## src/rtl/sub_fx_pipe.sv

```systemverilog
// sub_fx_pipe: two-stage signed fixed-point subtractor with valid/ready flow
// control. Stage 1 captures the exact difference. Stage 2 rounds half toward
// +inf, saturates to the narrower output format and holds the output sample.
// A sticky counter tracks how many saturated samples entered stage 2.
module sub_fx_pipe #(
    parameter int W_IN     = 13,
    parameter int FRAC_IN  = 8,
    parameter int W_OUT    = 12,
    parameter int FRAC_OUT = 7,
    parameter int CNT_W    = 16
) (
    input  logic                    i_clk,
    input  logic                    i_rst_n,
    input  logic signed [W_IN-1:0]  i_data_1,
    input  logic signed [W_IN-1:0]  i_data_2,
    input  logic                    i_valid,
    output logic                    i_ready,
    output logic signed [W_OUT-1:0] o_data,
    output logic                    o_valid,
    input  logic                    o_ready,
    output logic                    o_sat,
    input  logic                    i_clr,
    output logic [CNT_W-1:0]        o_sat_cnt
);

    localparam int D  = FRAC_IN - FRAC_OUT;
    localparam int WD = W_IN + 1;   // exact difference width
    localparam int WR = W_IN + 2;   // headroom for the rounding carry

    localparam logic signed [WR-1:0] SAT_MAX = WR'((32'sd1 <<< (W_OUT - 1)) - 32'sd1);
    localparam logic signed [WR-1:0] SAT_MIN = WR'(-(32'sd1 <<< (W_OUT - 1)));

    logic signed [WD-1:0]    diff_s;
    logic signed [WD-1:0]    diff_r;
    logic signed [WR-1:0]    rnd_s;
    logic signed [W_OUT-1:0] sat_data_s;
    logic                    sat_flag_s;
    logic                    v1_r;
    logic                    v2_r;
    logic signed [W_OUT-1:0] data_r;
    logic                    sat_r;
    logic [CNT_W-1:0]        cnt_r;
    logic                    in_xfer_s;
    logic                    load2_s;
    logic                    out_xfer_s;

    // Flow control: a full pipeline still accepts when the output drains now.
    assign i_ready    = ~v1_r | ~v2_r | o_ready;
    assign in_xfer_s  = i_valid & i_ready;
    assign load2_s    = v1_r & (~v2_r | o_ready);
    assign out_xfer_s = v2_r & o_ready;

    assign diff_s = $signed({i_data_1[W_IN-1], i_data_1})
                  - $signed({i_data_2[W_IN-1], i_data_2});

    assign o_data    = data_r;
    assign o_valid   = v2_r;
    assign o_sat     = sat_r;
    assign o_sat_cnt = cnt_r;

    generate
        if (D > 0) begin : g_round
            localparam logic signed [WR-1:0] HALF = WR'(32'sd1 <<< (D - 1));
            // Add half an output LSB, then drop D fraction bits (round half up).
            always_comb begin
                rnd_s = ($signed({diff_r[WD-1], diff_r}) + HALF) >>> D;
            end
        end else begin : g_pass
            // Same fraction width: the difference passes through unrounded.
            always_comb begin
                rnd_s = $signed({diff_r[WD-1], diff_r});
            end
        end
    endgenerate

    // Clamp the rounded value into the output range and flag any clamping.
    always_comb begin
        sat_data_s = rnd_s[W_OUT-1:0];
        sat_flag_s = 1'b0;
        if (rnd_s > SAT_MAX) begin
            sat_data_s = SAT_MAX[W_OUT-1:0];
            sat_flag_s = 1'b1;
        end else if (rnd_s < SAT_MIN) begin
            sat_data_s = SAT_MIN[W_OUT-1:0];
            sat_flag_s = 1'b1;
        end else begin
            sat_data_s = rnd_s[W_OUT-1:0];
            sat_flag_s = 1'b0;
        end
    end

    // Stage 1: capture the exact difference on each input transfer.
    always_ff @(posedge i_clk or negedge i_rst_n) begin
        if (!i_rst_n) begin
            v1_r   <= 1'b0;
            diff_r <= '0;
        end else if (in_xfer_s) begin
            v1_r   <= 1'b1;
            diff_r <= diff_s;
        end else if (load2_s) begin
            v1_r   <= 1'b0;
        end else begin
            v1_r   <= v1_r;
        end
    end

    // Stage 2: output register, reloaded only when stage 1 can advance.
    always_ff @(posedge i_clk or negedge i_rst_n) begin
        if (!i_rst_n) begin
            v2_r   <= 1'b0;
            data_r <= '0;
            sat_r  <= 1'b0;
        end else if (load2_s) begin
            v2_r   <= 1'b1;
            data_r <= sat_data_s;
            sat_r  <= sat_flag_s;
        end else if (out_xfer_s) begin
            v2_r   <= 1'b0;
        end else begin
            v2_r   <= v2_r;
        end
    end

    // Saturation counter: one count per saturated sample entering stage 2,
    // sticky at all-ones, and clear takes priority over a coincident count.
    always_ff @(posedge i_clk or negedge i_rst_n) begin
        if (!i_rst_n) begin
            cnt_r <= '0;
        end else if (i_clr) begin
            cnt_r <= '0;
        end else if (load2_s && sat_flag_s && !(&cnt_r)) begin
            cnt_r <= cnt_r + {{(CNT_W-1){1'b0}}, 1'b1};
        end else begin
            cnt_r <= cnt_r;
        end
    end

endmodule

```

## config.mk

```make
export PLATFORM = ihp-sg13g2
export DESIGN_NAME = sub_fx_pipe
export DESIGN_NICKNAME = d
export VERILOG_FILES = /design/src/rtl/sub_fx_pipe.sv
export SDC_FILE = /design/constraint.sdc
export NUM_CORES = 1
export LEC_CHECK = 0
export BUFFER_PORTS_ARGS = -buffer_cell sg13g2_buf_2
export CORE_MARGIN = 22
export CORE_UTILIZATION = 46
export DETAILED_ROUTE_END_ITERATION = 8
export GPL_TIMING_DRIVEN = 0
export PLACE_DENSITY_LB_ADDON = 0.08
export SETUP_SLACK_MARGIN = 0.1
export SLEW_MARGIN = 20
export SYNTH_ARGS = -nofsm -noshare
export SYNTH_HDL_FRONTEND = slang
export SYNTH_SLANG_ARGS = --single-unit
```

## constraint.sdc

```tcl
create_clock -name i_clk -period 1.57 [get_ports i_clk]
set_input_delay 0.157 -clock i_clk [delete_from_list [all_inputs] [get_ports i_clk]]
set_output_delay 0.157 -clock i_clk [all_outputs]
set_load 0.02 [all_outputs]
```

### Word level (Yosys, flattened, before mapping)

Index checks and enable logic that the tools add are counted.

* register bits: 45
* logic and storage cells: 36
* input bits: 31
* output and inout bits: 31

* bitwise operators: 8
* order comparisons: 2
* $add $sub $neg: 3
* reduce and logical (&&, ||, !) cells: 7
* multiplexer cells: 10

Operator list (count)
* $mux W16: 2
* $mux W12: 2
* $add A16 B1 Y16 const B: 1
* $reduce_and A16 Y1: 1
* $add A14 B2 Y15 const B: 1
* $gt A14 B12 Y1 const B: 1
* $lt A14 B12 Y1 const B: 1
* $sub A13 B13 Y14: 1
* $mux W1: 6
* $reduce_bool A2 Y1: 3
* $and A1 B1 Y1: 3
* $or A1 B1 Y1: 3
* $logic_and A1 B1 Y1: 2
* $not A1 Y1: 2
* $logic_not A1 Y1: 1

### Logic depth before layout (Yosys ltp)

Gate-level depths: netlist (run 1).

* word-level depth: 8
* gate-level depth with buffers: 10
* depth with buffers taken out: 9

### Worst setup path after synthesis (run 1)

Ideal clock, no wire load.

* kind: register -> register
* start point: register diff_r[0]
* end point: register cnt_r[14], in the netlist o_sat_cnt[14]
* stages on the path, launching flop included: 11
* path buffers: 1
* period minus slack after synthesis: 1677 ps
* path slack: -107 ps
* required time: 1446 ps
* arrival: 1553 ps
* setup time: 124 ps
* cells stage by stage: dfrbpq_1 and4_2 and4_1 and4_2 nand3_1 nand3_1 and3_2 buf_8 and4_1 xnor2_1 nor2_1

* cells in the longest elaborated chain, start to end: 7
* elaborated cells on any way between the ends: 8
* classes of those cells: add/sub: 1; order compare: 2; mux: 2; reduce/logical: 3

Ends and longest elaborated chain
* from (decl): RTL line 34 `logic signed [WD-1:0] diff_r;`
* from (signal assigned): RTL line 99 `diff_r <= diff_s;`
* $add A14 B2 Y15 *: RTL line 66 `rnd_s = ($signed({diff_r[WD-1], diff_r}) + HALF) >>> D;`
* $lt A14 B12 Y1: RTL line 83 `end else if (rnd_s < SAT_MIN) begin`
* $mux W1: RTL line 83
* $mux W1 *: RTL line 80 `if (rnd_s > SAT_MAX) begin`
* $logic_and A1 B1 Y1 * (2 in series): RTL line 131 `end else if (load2_s && sat_flag_s && !(&cnt_r)) begin`
* $reduce_bool A2 Y1 (no line) *
* to (signal assigned): RTL line 132 `cnt_r <= cnt_r + {{(CNT_W-1){1'b0}}, 1'b1};`
* to (signal assigned): RTL line 134 `cnt_r <= cnt_r;`
* to (decl): RTL line 42 `logic [CNT_W-1:0] cnt_r;`

Every way passes the cells marked *; elsewhere a longest branch is shown, timed or not.
A chain may end at the register's enable or synchronous reset.

### Worst setup path in the final report (run 1)

* start point: register cnt_r[3], in the netlist o_sat_cnt[3]
* end point: register cnt_r[8], in the netlist o_sat_cnt[8]

* cells in the longest elaborated chain, start to end: 4
* elaborated cells on any way between the ends: 7
* classes of those cells: add/sub: 1; mux: 2; reduce/logical: 4

Ends and longest elaborated chain
* parallel branches: the longest is 4 deep, another holds $add A16 B1 Y16

Parallel ways; which one is timed is not known. The select of a mux whose other input is x is not followed.

==> results of run 1 <==
[per-layer routing]
metal,share of wire (%),global-route usage [%]
Metal5,0.18,0
Metal3,43,10.3
Metal4,2.1,0
Metal2,54,16.3
[cells by family after synthesis]
logic type,Yosys count
muxes,12
DFF,45
buffers and inverters,21
xor gates and xnor gates,39
and+or+nand+nor,141
AOI/OAI and AO/OA,57
[sequential cells by signal, indices dropped and copies added, names as in the netlist]
signal	flops
diff_r	14
o_valid	1
o_sat	1
o_data	12
v1_r	1
o_sat_cnt	16
[through the flow]
step	util [%]	cell area (sq um)	power, mW	instances	setup WS [ps]
floorplan	-	5000	2.40	315	-17.8
global placement	52.3	5540	2.65	375	-193
detailed placement	53.5	5660	2.67	392	-354
CTS	60.1	6360	3.26	464	-68.3
global route	63.1	6680	3.43	494	-289
finish	63.1	6680	3.27	494	-194
[layout by cell type (no fill, tap or decap)]
cell	count
or2_1	4
inv_1	15
buf_1	102
and3_1	6
nand2b_1	17
o21ai_1	27
and4_2	3
and4_1	5
nor2_1	23
and3_2	2
nor4_1	2
a22oi_1	1
nor2_2	2
a21o_1	4
a221oi_1	4
nand4_1	5
buf_2	66
a21oi_2	6
and2_1	7
inv_2	1
nor2b_1	13
a21oi_1	15
mux2_1	12
dfrbpq_1	37
nor2b_2	2
xor2_1	10
xnor2_1	29
nor3_1	5
nor3_2	4
or3_1	1
buf_16	2
nand2_2	1
buf_8	4
nand3b_1	2
nand3_1	10
buf_4	10
nand2_1	27
dfrbpq_2	8
[where the power goes]
group          total, mW  switching, mW  internal (mW)
sequential          1.94         0.0943           1.85
clock              0.508          0.263          0.245
combinational      0.821          0.413          0.407
total               3.27          0.770           2.50
[final cells by class]
cell class / count / area [sq um]
Inverter: 13 / 72.6
Clock buffer: 13 / 160
Clock inverter: 3 / 16.3
Sequential cell: 45 / 2220
Multi-Input combinational cell: 249 / 2700
Fill cell: 563 / 3900
Timing Repair Buffer: 163 / 1430
Buffer: 8 / 76.2
[worst paths after layout]
kind | startpoint | end | slack [ps] | cells after the start
worst max-delay path | o_sat_cnt[3] | o_sat_cnt[8] | -190 | 19
worst min-delay path | i_valid | v1_r | 100 | 2
worst max register to register | o_sat_cnt[3] | o_sat_cnt[8] | -190 | 19
worst min register to register | v1_r | o_valid | 290 | 1
max in group asynchronous | i_rst_n | o_sat_cnt[10] | 870 | 4
min in group asynchronous | i_rst_n | diff_r[9] | 370 | 3
[worst reg2reg max path, stage delays in order (launching register included)]
cell,delay [ps]
dfrbpq_2,200
nand4_1,110
buf_2,100
buf_1,70
buf_1,60
buf_1,60
buf_1,60
buf_1,60
buf_1,70
buf_1,70
buf_1,60
buf_1,60
buf_2,80
buf_1,70
buf_2,80
or2_1,120
inv_2,30
and4_1,150
xnor2_1,90
nor2_1,40
[cell usage after synthesis]
cell type,n,share of area [%]
nor2b_1,15,2.7
nand3_1,10,1.8
a221oi_1,4,1.2
o21ai_1,27,4.9
and2_1,7,1.3
xnor2_1,29,8.5
a21o_1,4,1.0
xor2_1,10,2.9
a21oi_1,21,3.8
or3_1,1,0.26
inv_1,13,1.4
nand4_1,5,1.1
nor4_1,2,0.44
and3_1,7,1.8
nand2_1,28,4.1
or2_1,4,0.73
buf_8,1,0.47
and4_2,2,0.66
mux2_1,12,4.4
buf_1,7,1.0
and4_1,6,1.8
nor2_1,25,3.6
nand2b_1,17,3.1
nand3b_1,2,0.51
and3_2,1,0.26
a22oi_1,1,0.22
nor3_1,9,1.6
dfrbpq_1,45,44
[repair_timing]
action / in CTS / in global routing
pin swaps: 15 / 17
gates resized for setup: 22 / 15
endpoints found under the setup margin: 26 / 32
endpoints found under the hold margin: 0 / 0
cloned: 0 / 0
setup buffers: 56 / 30
==> metrics.cfg, run 1 <==
[status]
status = finished with violations
violations = negative setup slack

[place]
gp_congestion = 0.529
port_buffers = 60
hpwl_um = 7240

[floorplan]
die_w_um = 148
n_tap_cell = 0
coreArea_sq_um = 10600
start_util_pct = 47.0
fp-row-count = 27
dieArea_sq_um = 21900
ios = 62
dieHeight_um = 148

[job]
maxCapViolCount = 0

[timing]
tns_ps = -1420
drv_fanout = 0
fmax_mhz = 567
postLayoutSetupSlackWorst_ps = -194
finalCriticalPeriod_ps = 1760
tightest_slew_ps = 276
maxSlewViolCount = 0
worst_clock_skew_ps = 6.89
hold_slack_ps = 97.2
slew_headroom_pct = 89.0
min_period_over_period_pct = 112
hold_viol = 0
rsz0062_at_grt = yes
setup_viol = 18

[drt]
drt_wl_total_um = 10400
wl_metal4_um = 218
wirelength_metal2_um = 5640
viasPerCell = 5.43
dr_wl_metal3_um = 4520
vias = 2680
ant_nets = 0
wire_per_inst_um = 21.1
initialDrtViolationCount = 133
drc = 0
firstDrtPassIters = 4

[worst_setup_path]
path_delay_family = buffers and inverters
path_class = flip-flop to flip-flop
cp_max_fo = 3
critPathArrivalTime_ps = 1880
critPathLaunchType = flip-flop
path_cells = nand4_1, buf_2, buf_1, buf_1, buf_1, buf_1, buf_1, buf_1, buf_1, buf_1, buf_1, buf_2, buf_1, buf_2, or2_1, inv_2, and4_1, xnor2_1, nor2_1
required_ps = 1680
critPathCaptureType = flip-flop
worst-path-buf-inv = 14
crit_slowest_cell = dfrbpq_2
cp_slowest_stage_delay_ps = 200
path_common_cell = buf_1

[min_path]
worst_hold_path_type = input pin to flip-flop

[power]
max-vdd-ir-drop_uv = 9270
power_density_nw_per_um2 = 490
leakage_nw = 282

[finish]
layout-drive-gt1-share_pct = 22.5
flow.area_growth_from_synthesis_pct = 34.4
nets = 520
diodes = 0

[yosys]
synthesis.area_sq_um = 4970
ys_seq_area_share_pct = 44.3
ys_seq_elements = 45
avgSynthCellArea_sq_um = 15.8
synthXorXnorAreaFrac_pct = 11.4
synth-simple-area-share_pct = 25.8
synth_cells = 315
synth_comb_area_leader = simple AND/OR/NAND/NOR gates
synthMuxAreaShare_pct = 4.38
ys_types = 28
syn_nets = 346
synth_compound_area_share_pct = 11.2
yosysWarnings = 1

[global_route]
grt_usage_pct = 6.48
gr-total-overflow = 0
grt_pass1_wl_um = 16000
antenna_found_initial = 0
grt_pass1_vias = 2729
grt_start_max_net_pins = 9

[clock_tree]
insertion_delay_ps = 230
cts.sinks = 45
clk_root_buffer_cell = buf_4
cts_tree = done
htreeDepth = 3
clockBufferDepth = 2
holdBufCountCts = 0
clkTransAtPathRegs_ps = 50
numCtsBuffers = 9

Note: power is estimated with default switching activity, not from simulation.
==> run 2: changes to the inputs <==
ABC_AREA = 1   (was not set)
SETUP_SLACK_MARGIN = 0.15   (was 0.1)
==> metrics.cfg, run 2 <==
[timing]
maxSlewViolCount = 0  ; unchanged
finalCriticalPeriod_ps = 2010  ; was 1760 ps
fmax_mhz = 499  ; was 567 MHz
min_period_over_period_pct = 128  ; was 112%
hold_viol = 0  ; unchanged
rsz0062_at_grt = yes  ; unchanged
hold_slack_ps = 155  ; was 97.2 ps
drv_fanout = 0  ; unchanged
slew_headroom_pct = 89.9  ; was 89.0%
postLayoutSetupSlackWorst_ps = -435  ; was -194 ps
tightest_slew_ps = 253  ; was 276 ps
tns_ps = -6790  ; was -1420 ps
setup_viol = 23  ; was 18
worst_clock_skew_ps = 5.41  ; was 6.89 ps

[floorplan]
start_util_pct = 47.1  ; was 47.0%
die_w_um = 144  ; was 148 um
fp-row-count = 26  ; was 27
dieHeight_um = 144  ; was 148 um
coreArea_sq_um = 9810  ; was 10600 sq um
ios = 62  ; unchanged
dieArea_sq_um = 20800  ; was 21900 sq um
n_tap_cell = 0  ; unchanged

[finish]
final_util_pct = 70.1  ; was 63.1%
final_common_cell = buf_1  ; unchanged
diodes = 0  ; unchanged
stdcell_count = 555  ; was 494
flow.area_growth_from_synthesis_pct = 49.0  ; was 34.4%
design_area_sq_um = 6880  ; was 6680 sq um
final_cell_mix = buf_1, buf_2, inv_1  ; was buf_1, buf_2, dfrbpq_1
nets = 581  ; was 520
largest_reg_flops = 16  ; unchanged
layout-drive-gt1-share_pct = 28.6  ; was 22.5%

[worst_setup_path]
r2r_slack_ps = -440  ; was -190 ps
cp_max_fo = 3  ; unchanged
ff2ff_path_depth = 21  ; was 19
critPathLaunchType = flip-flop  ; unchanged
startpoint = o_sat_cnt[1]  ; was o_sat_cnt[3]
r2r_start = o_sat_cnt[1]  ; was o_sat_cnt[3]
critPathArrivalTime_ps = 2120  ; was 1880 ps
rr_endpoint = o_sat_cnt[12]  ; was o_sat_cnt[8]
critPathCaptureType = flip-flop  ; unchanged
required_ps = 1690  ; was 1680 ps
endpoint = o_sat_cnt[12]  ; was o_sat_cnt[8]
path_class = flip-flop to flip-flop  ; unchanged

[yosys]
ys_seq_elements = 45  ; unchanged
synth_ff_type = dfrbpq_1  ; unchanged
synthTopCellsByArea = dfrbpq_1, nand2_1, a21oi_1  ; was dfrbpq_1, xnor2_1, o21ai_1
synth_commonest_cells = dfrbpq_1, inv_1, nand2_1  ; was dfrbpq_1, xnor2_1, nand2_1
ys_types = 27  ; was 28
synth_cells = 319  ; was 315
synth.top_cell.area_share_pct = 47.7  ; was 44.3%
synthesis.area_sq_um = 4620  ; was 4970 sq um
yosysTopAreaCell = dfrbpq_1  ; unchanged
syn_nets = 350  ; was 346
avgSynthCellArea_sq_um = 14.5  ; was 15.8 sq um
ys_seq_area_share_pct = 47.7  ; was 44.3%
yosysWarnings = 1  ; unchanged

[clock_tree]
clkTransAtPathRegs_ps = 50  ; about the same
clockBufferDepth = 2  ; unchanged
cts.sinks = 45  ; unchanged
numCtsBuffers = 9  ; unchanged
htreeDepth = 3  ; unchanged
clk_root_buffer_cell = buf_4  ; unchanged
cts_tree = done  ; unchanged
insertion_delay_ps = 230  ; about the same

[place]
dp_cells = 395  ; was 392
gp_congestion = 0.506  ; was 0.529
port_buffers = 61  ; was 60
pre_cts_slack_ps = -506  ; was -354 ps
hpwl_um = 6910  ; was 7240 um
placedInstanceArea_sq_um = 5300  ; was 5660 sq um

[drt]
wire_per_inst_um = 20.9  ; was 21.1 um
initialDrtViolationCount = 258  ; was 133
ant_nets = 0  ; unchanged
firstDrtPassIters = 4  ; unchanged
viasPerCell = 5.38  ; was 5.43
drc = 0  ; unchanged
drt_wl_total_um = 11600  ; was 10400 um
vias = 2988  ; was 2680

[power]
leakage_nw = 235  ; was 282 nW
p_total_mw = 3.23  ; was 3.27 mW
power_density_nw_per_um2 = 470  ; was 490 nW/um^2
max-vdd-ir-drop_uv = 4940  ; was 9270 uV

[global_route]
grt_pass1_vias = 2821  ; was 2729
grt_start_max_net_pins = 9  ; unchanged
grt_usage_pct = 7.07  ; was 6.48%
grt_pass1_wl_um = 16900  ; was 16000 um
antenna_found_initial = 0  ; unchanged
gr-total-overflow = 0  ; unchanged

[status]
violations = negative setup slack  ; unchanged
status = finished with violations  ; unchanged

[min_path]
worst_hold_path_type = input pin to flip-flop  ; unchanged

[job]
maxCapViolCount = 0  ; unchanged

==> run 2: timing repair <==
item | 4_1_cts | 5_1_grt
hold buffers | 0 | 0
pin swaps | 17 | 27
gates resized for setup | 12 | 58
setup buffers | 102 | 42
setup endpoints to repair | 28 | 33
==> run 2: kinds of logic after synthesis <==
group           Yosys count  share of synthesized area [%]
flops                    45                           47.7
buf+inv                  53                           6.72
simple gates            146                           28.2
xor+xnor                 15                           4.72
compound gates           60                           12.6
==> run 2: power breakdown <==
group	internal, mW	switching [mW]
clock	0.245	0.259
combinational	0.382	0.445
sequential	1.82	0.0805
total	2.45	0.784
==> run 2: how the worst min path moves through the flow <==
| stage | depth (start not counted) | startpoint | to |
|---|---|---|---|
| floorplan | 0 | i_rst_n | diff_r[0] |
| global placement | 2 | o_data[11] | o_data[11] |
| detailed placement | 2 | o_data[4] | o_data[4] |
| CTS | 4 | o_ready | o_valid |
| global route | 4 | o_ready | o_valid |
| finish | 4 | i_clr | o_sat_cnt[14] |
==> run 2: cell type report <==
type	count	area, sq um
clock inverters	3	16.3
clock buffers	13	160
plain buffers	7	74.4
fillers	454	2930
repair buffers	220	1900
multi-input cells	221	2230
inverters	46	283
flip-flops and latches	45	2220
==> run 2: layer usage <==
layer / up-vias / wire, um / share of wire, % / track usage [%]
Metal1: 1545 / - / - / -
Metal4: 2 / 841 / 7.3 / 0.154
Metal5: - / 4 / 0.035 / 0
Metal3: 131 / 4430 / 38 / 10.1
Metal2: 1310 / 6310 / 54 / 19.2
==> run 2: critical path, stage by stage, from the launching register on <==
cell	delay (ps)
dfrbpq_2	210
nand2_2	70
nor2_2	80
buf_1	80
buf_2	70
buf_2	70
buf_2	70
buf_2	60
buf_2	70
buf_2	60
buf_2	60
buf_2	70
buf_2	70
buf_1	70
buf_1	70
buf_1	70
buf_1	70
buf_1	80
nand4_1	150
nor4_2	200
nor2_1	70
nor2_1	60
==> run 3: changes to the inputs <==
ABC_AREA = not set   (was 1)
clock period = 2.05 ns   (was 1.57 ns; I/O delays follow)
==> metrics.cfg, run 3 (synthesis gave the netlist of run 1 again) <==
[clock_tree]
htreeDepth = 3  ; unchanged
clkTransAtPathRegs_ps = 50  ; about the same
cts_tree = done  ; unchanged
holdBufCountCts = 0  ; unchanged
insertion_delay_ps = 230  ; about the same
clk_root_buffer_cell = buf_4  ; unchanged
numCtsBuffers = 9  ; unchanged
clockBufferDepth = 2  ; unchanged
cts.sinks = 45  ; unchanged

[timing]
tightest_slew_ps = 269  ; was 253 ps
maxSlewViolCount = 0  ; unchanged
min_period_over_period_pct = 86.2  ; was 128%
rsz0062_at_grt = no  ; was yes
hold_viol = 0  ; unchanged
finalCriticalPeriod_ps = 1770  ; was 2010 ps
slew_headroom_pct = 89.3  ; was 89.9%
setup_viol = 0  ; was 23
tns_ps = 0  ; was -6790 ps
fmax_mhz = 566  ; was 499 MHz
drv_fanout = 0  ; unchanged
postLayoutSetupSlackWorst_ps = 283  ; was -435 ps
hold_slack_ps = 152  ; was 155 ps
worst_clock_skew_ps = 2.76  ; was 5.41 ps

[drt]
initialDrtViolationCount = 82  ; was 258
dr_wl_metal3_um = 4270  ; was 4430 um
drt_wl_total_um = 8950  ; was 11600 um
ant_nets = 0  ; unchanged
drc = 0  ; unchanged
viasPerCell = 5.71  ; was 5.38
wire_per_inst_um = 21.9  ; was 20.9 um
vias = 2337  ; was 2988
firstDrtPassIters = 4  ; unchanged
wl_metal4_um = 123  ; was 841 um
wirelength_metal2_um = 4550  ; was 6310 um

[finish]
final_common_cell = buf_2  ; was buf_1
final_cell_mix = buf_2, dfrbpq_1, xnor2_1  ; was buf_1, buf_2, inv_1
largest_reg_flops = 16  ; unchanged
nets = 439  ; was 581
stdcell_count = 409  ; was 555
diodes = 0  ; unchanged
final_util_pct = 55.2  ; was 70.1%
layout-drive-gt1-share_pct = 19.8  ; was 28.6%
design_area_sq_um = 5840  ; was 6880 sq um
num-fill-cells = 623  ; was 454
flow.area_growth_from_synthesis_pct = 17.5  ; was 49.0%

[global_route]
gr-total-overflow = 0  ; unchanged
grt_usage_pct = 5.71  ; was 7.07%
antenna_found_initial = 0  ; unchanged
grt_pass1_wl_um = 14200  ; was 16900 um
grt_pass1_vias = 2422  ; was 2821
gr-usage-metal2_pct = 13.5  ; was 19.2%
grt.busiest_layer = Metal2  ; unchanged
gr-usage-metal4_pct = 0  ; was 0.154%
grt_start_max_net_pins = 9  ; unchanged
gr-usage-metal3_pct = 9.75  ; was 10.1%

[power]
leakage_nw = 320  ; was 235 nW
power_density_nw_per_um2 = 407  ; was 470 nW/um^2
max-vdd-ir-drop_uv = 4880  ; was 4940 uV
p_total_mw = 2.38  ; was 3.23 mW

[floorplan]
start_util_pct = 47.0  ; was 47.1%
n_tap_cell = 0  ; unchanged
fp-row-count = 27  ; was 26
dieArea_sq_um = 21900  ; was 20800 sq um
die_w_um = 148  ; was 144 um
dieHeight_um = 148  ; was 144 um
coreArea_sq_um = 10600  ; was 9810 sq um
ios = 62  ; unchanged

[min_path]
min_path_cells = 2  ; was 4
hold_end = v1_r  ; was o_sat_cnt[14]
worstHoldStart = i_valid  ; was i_clr
worst_hold_path_type = input pin to flip-flop  ; unchanged

[status]
status = finished clean  ; was finished with violations

[worst_setup_path]
r2r_start = diff_r[0]  ; was o_sat_cnt[1]
r2r_slack_ps = 280  ; was -440 ps
ff2ff_path_depth = 11  ; was 21
critPathCaptureType = flip-flop  ; unchanged
rr_endpoint = o_sat_cnt[14]  ; was o_sat_cnt[12]
required_ps = 2160  ; was 1690 ps
cp_max_fo = 8  ; was 3
critPathArrivalTime_ps = 1880  ; was 2120 ps
path_class = flip-flop to flip-flop  ; unchanged
critPathLaunchType = flip-flop  ; unchanged

[place]
hpwl_um = 7240  ; was 6910 um
placedInstanceArea_sq_um = 5630  ; was 5300 sq um
dp_cells = 391  ; was 395
pre_cts_slack_ps = 35.5  ; was -506 ps
port_buffers = 60  ; was 61
gp_congestion = 0.531  ; was 0.506

[job]
maxCapViolCount = 0  ; unchanged

-- run 3: layout make-up --
| type | count | area, sq um | area share (%) |
|---|---|---|---|
| Timing Repair Buffer | 82 | 706 | 12.1 |
| Inverter | 13 | 70.8 | 1.21 |
| Clock inverter | 3 | 16.3 | 0.280 |
| Buffer | 8 | 74.4 | 1.27 |
| Multi-Input combinational cell | 249 | 2630 | 45.0 |
| Sequential cell | 45 | 2210 | 37.9 |
| Clock buffer | 9 | 131 | 2.24 |
-- run 3: timing repair --
item / in CTS / in global routing
setup endpoints to repair: 8 / 8
pin swaps: 2 / 5
setup buffers: 2 / 4
resized for setup: 2 / 6
-- run 3: worst max path at each step --
stage	start	to	cells past startpoint
floorplan	diff_r[0]	o_sat_cnt[14]	10
global placement	o_sat_cnt[0]	o_sat_cnt[14]	10
detailed placement	diff_r[0]	o_sat_cnt[14]	11
CTS	diff_r[3]	o_sat_cnt[14]	11
global route	diff_r[0]	o_sat_cnt[14]	11
finish	diff_r[0]	o_sat_cnt[14]	11
-- run 3: report_power, final --
part | total [mW] | switching [mW] | internal, mW
logic | 0.529 | 0.276 | 0.253
registers | 1.49 | 0.0767 | 1.42
clock network | 0.356 | 0.190 | 0.166
total | 2.38 | 0.542 | 1.84
-- run 3: critical path, stage by stage (launching register included) --
cell,delay [ps]
dfrbpq_2,210
and4_2,210
and4_1,180
and4_2,190
nand3_1,110
nand3_1,70
and3_2,180
buf_8,90
buf_2,110
and4_1,180
xnor2_1,90
nor2_1,40
-- run 3: per-layer routing --
layer   vias to the layer above  share of wire [%]
Metal5                        -                  0
Metal4                        0                1.4
Metal3                       19                 48
Metal2                     1019                 51
Metal1                     1299                  -
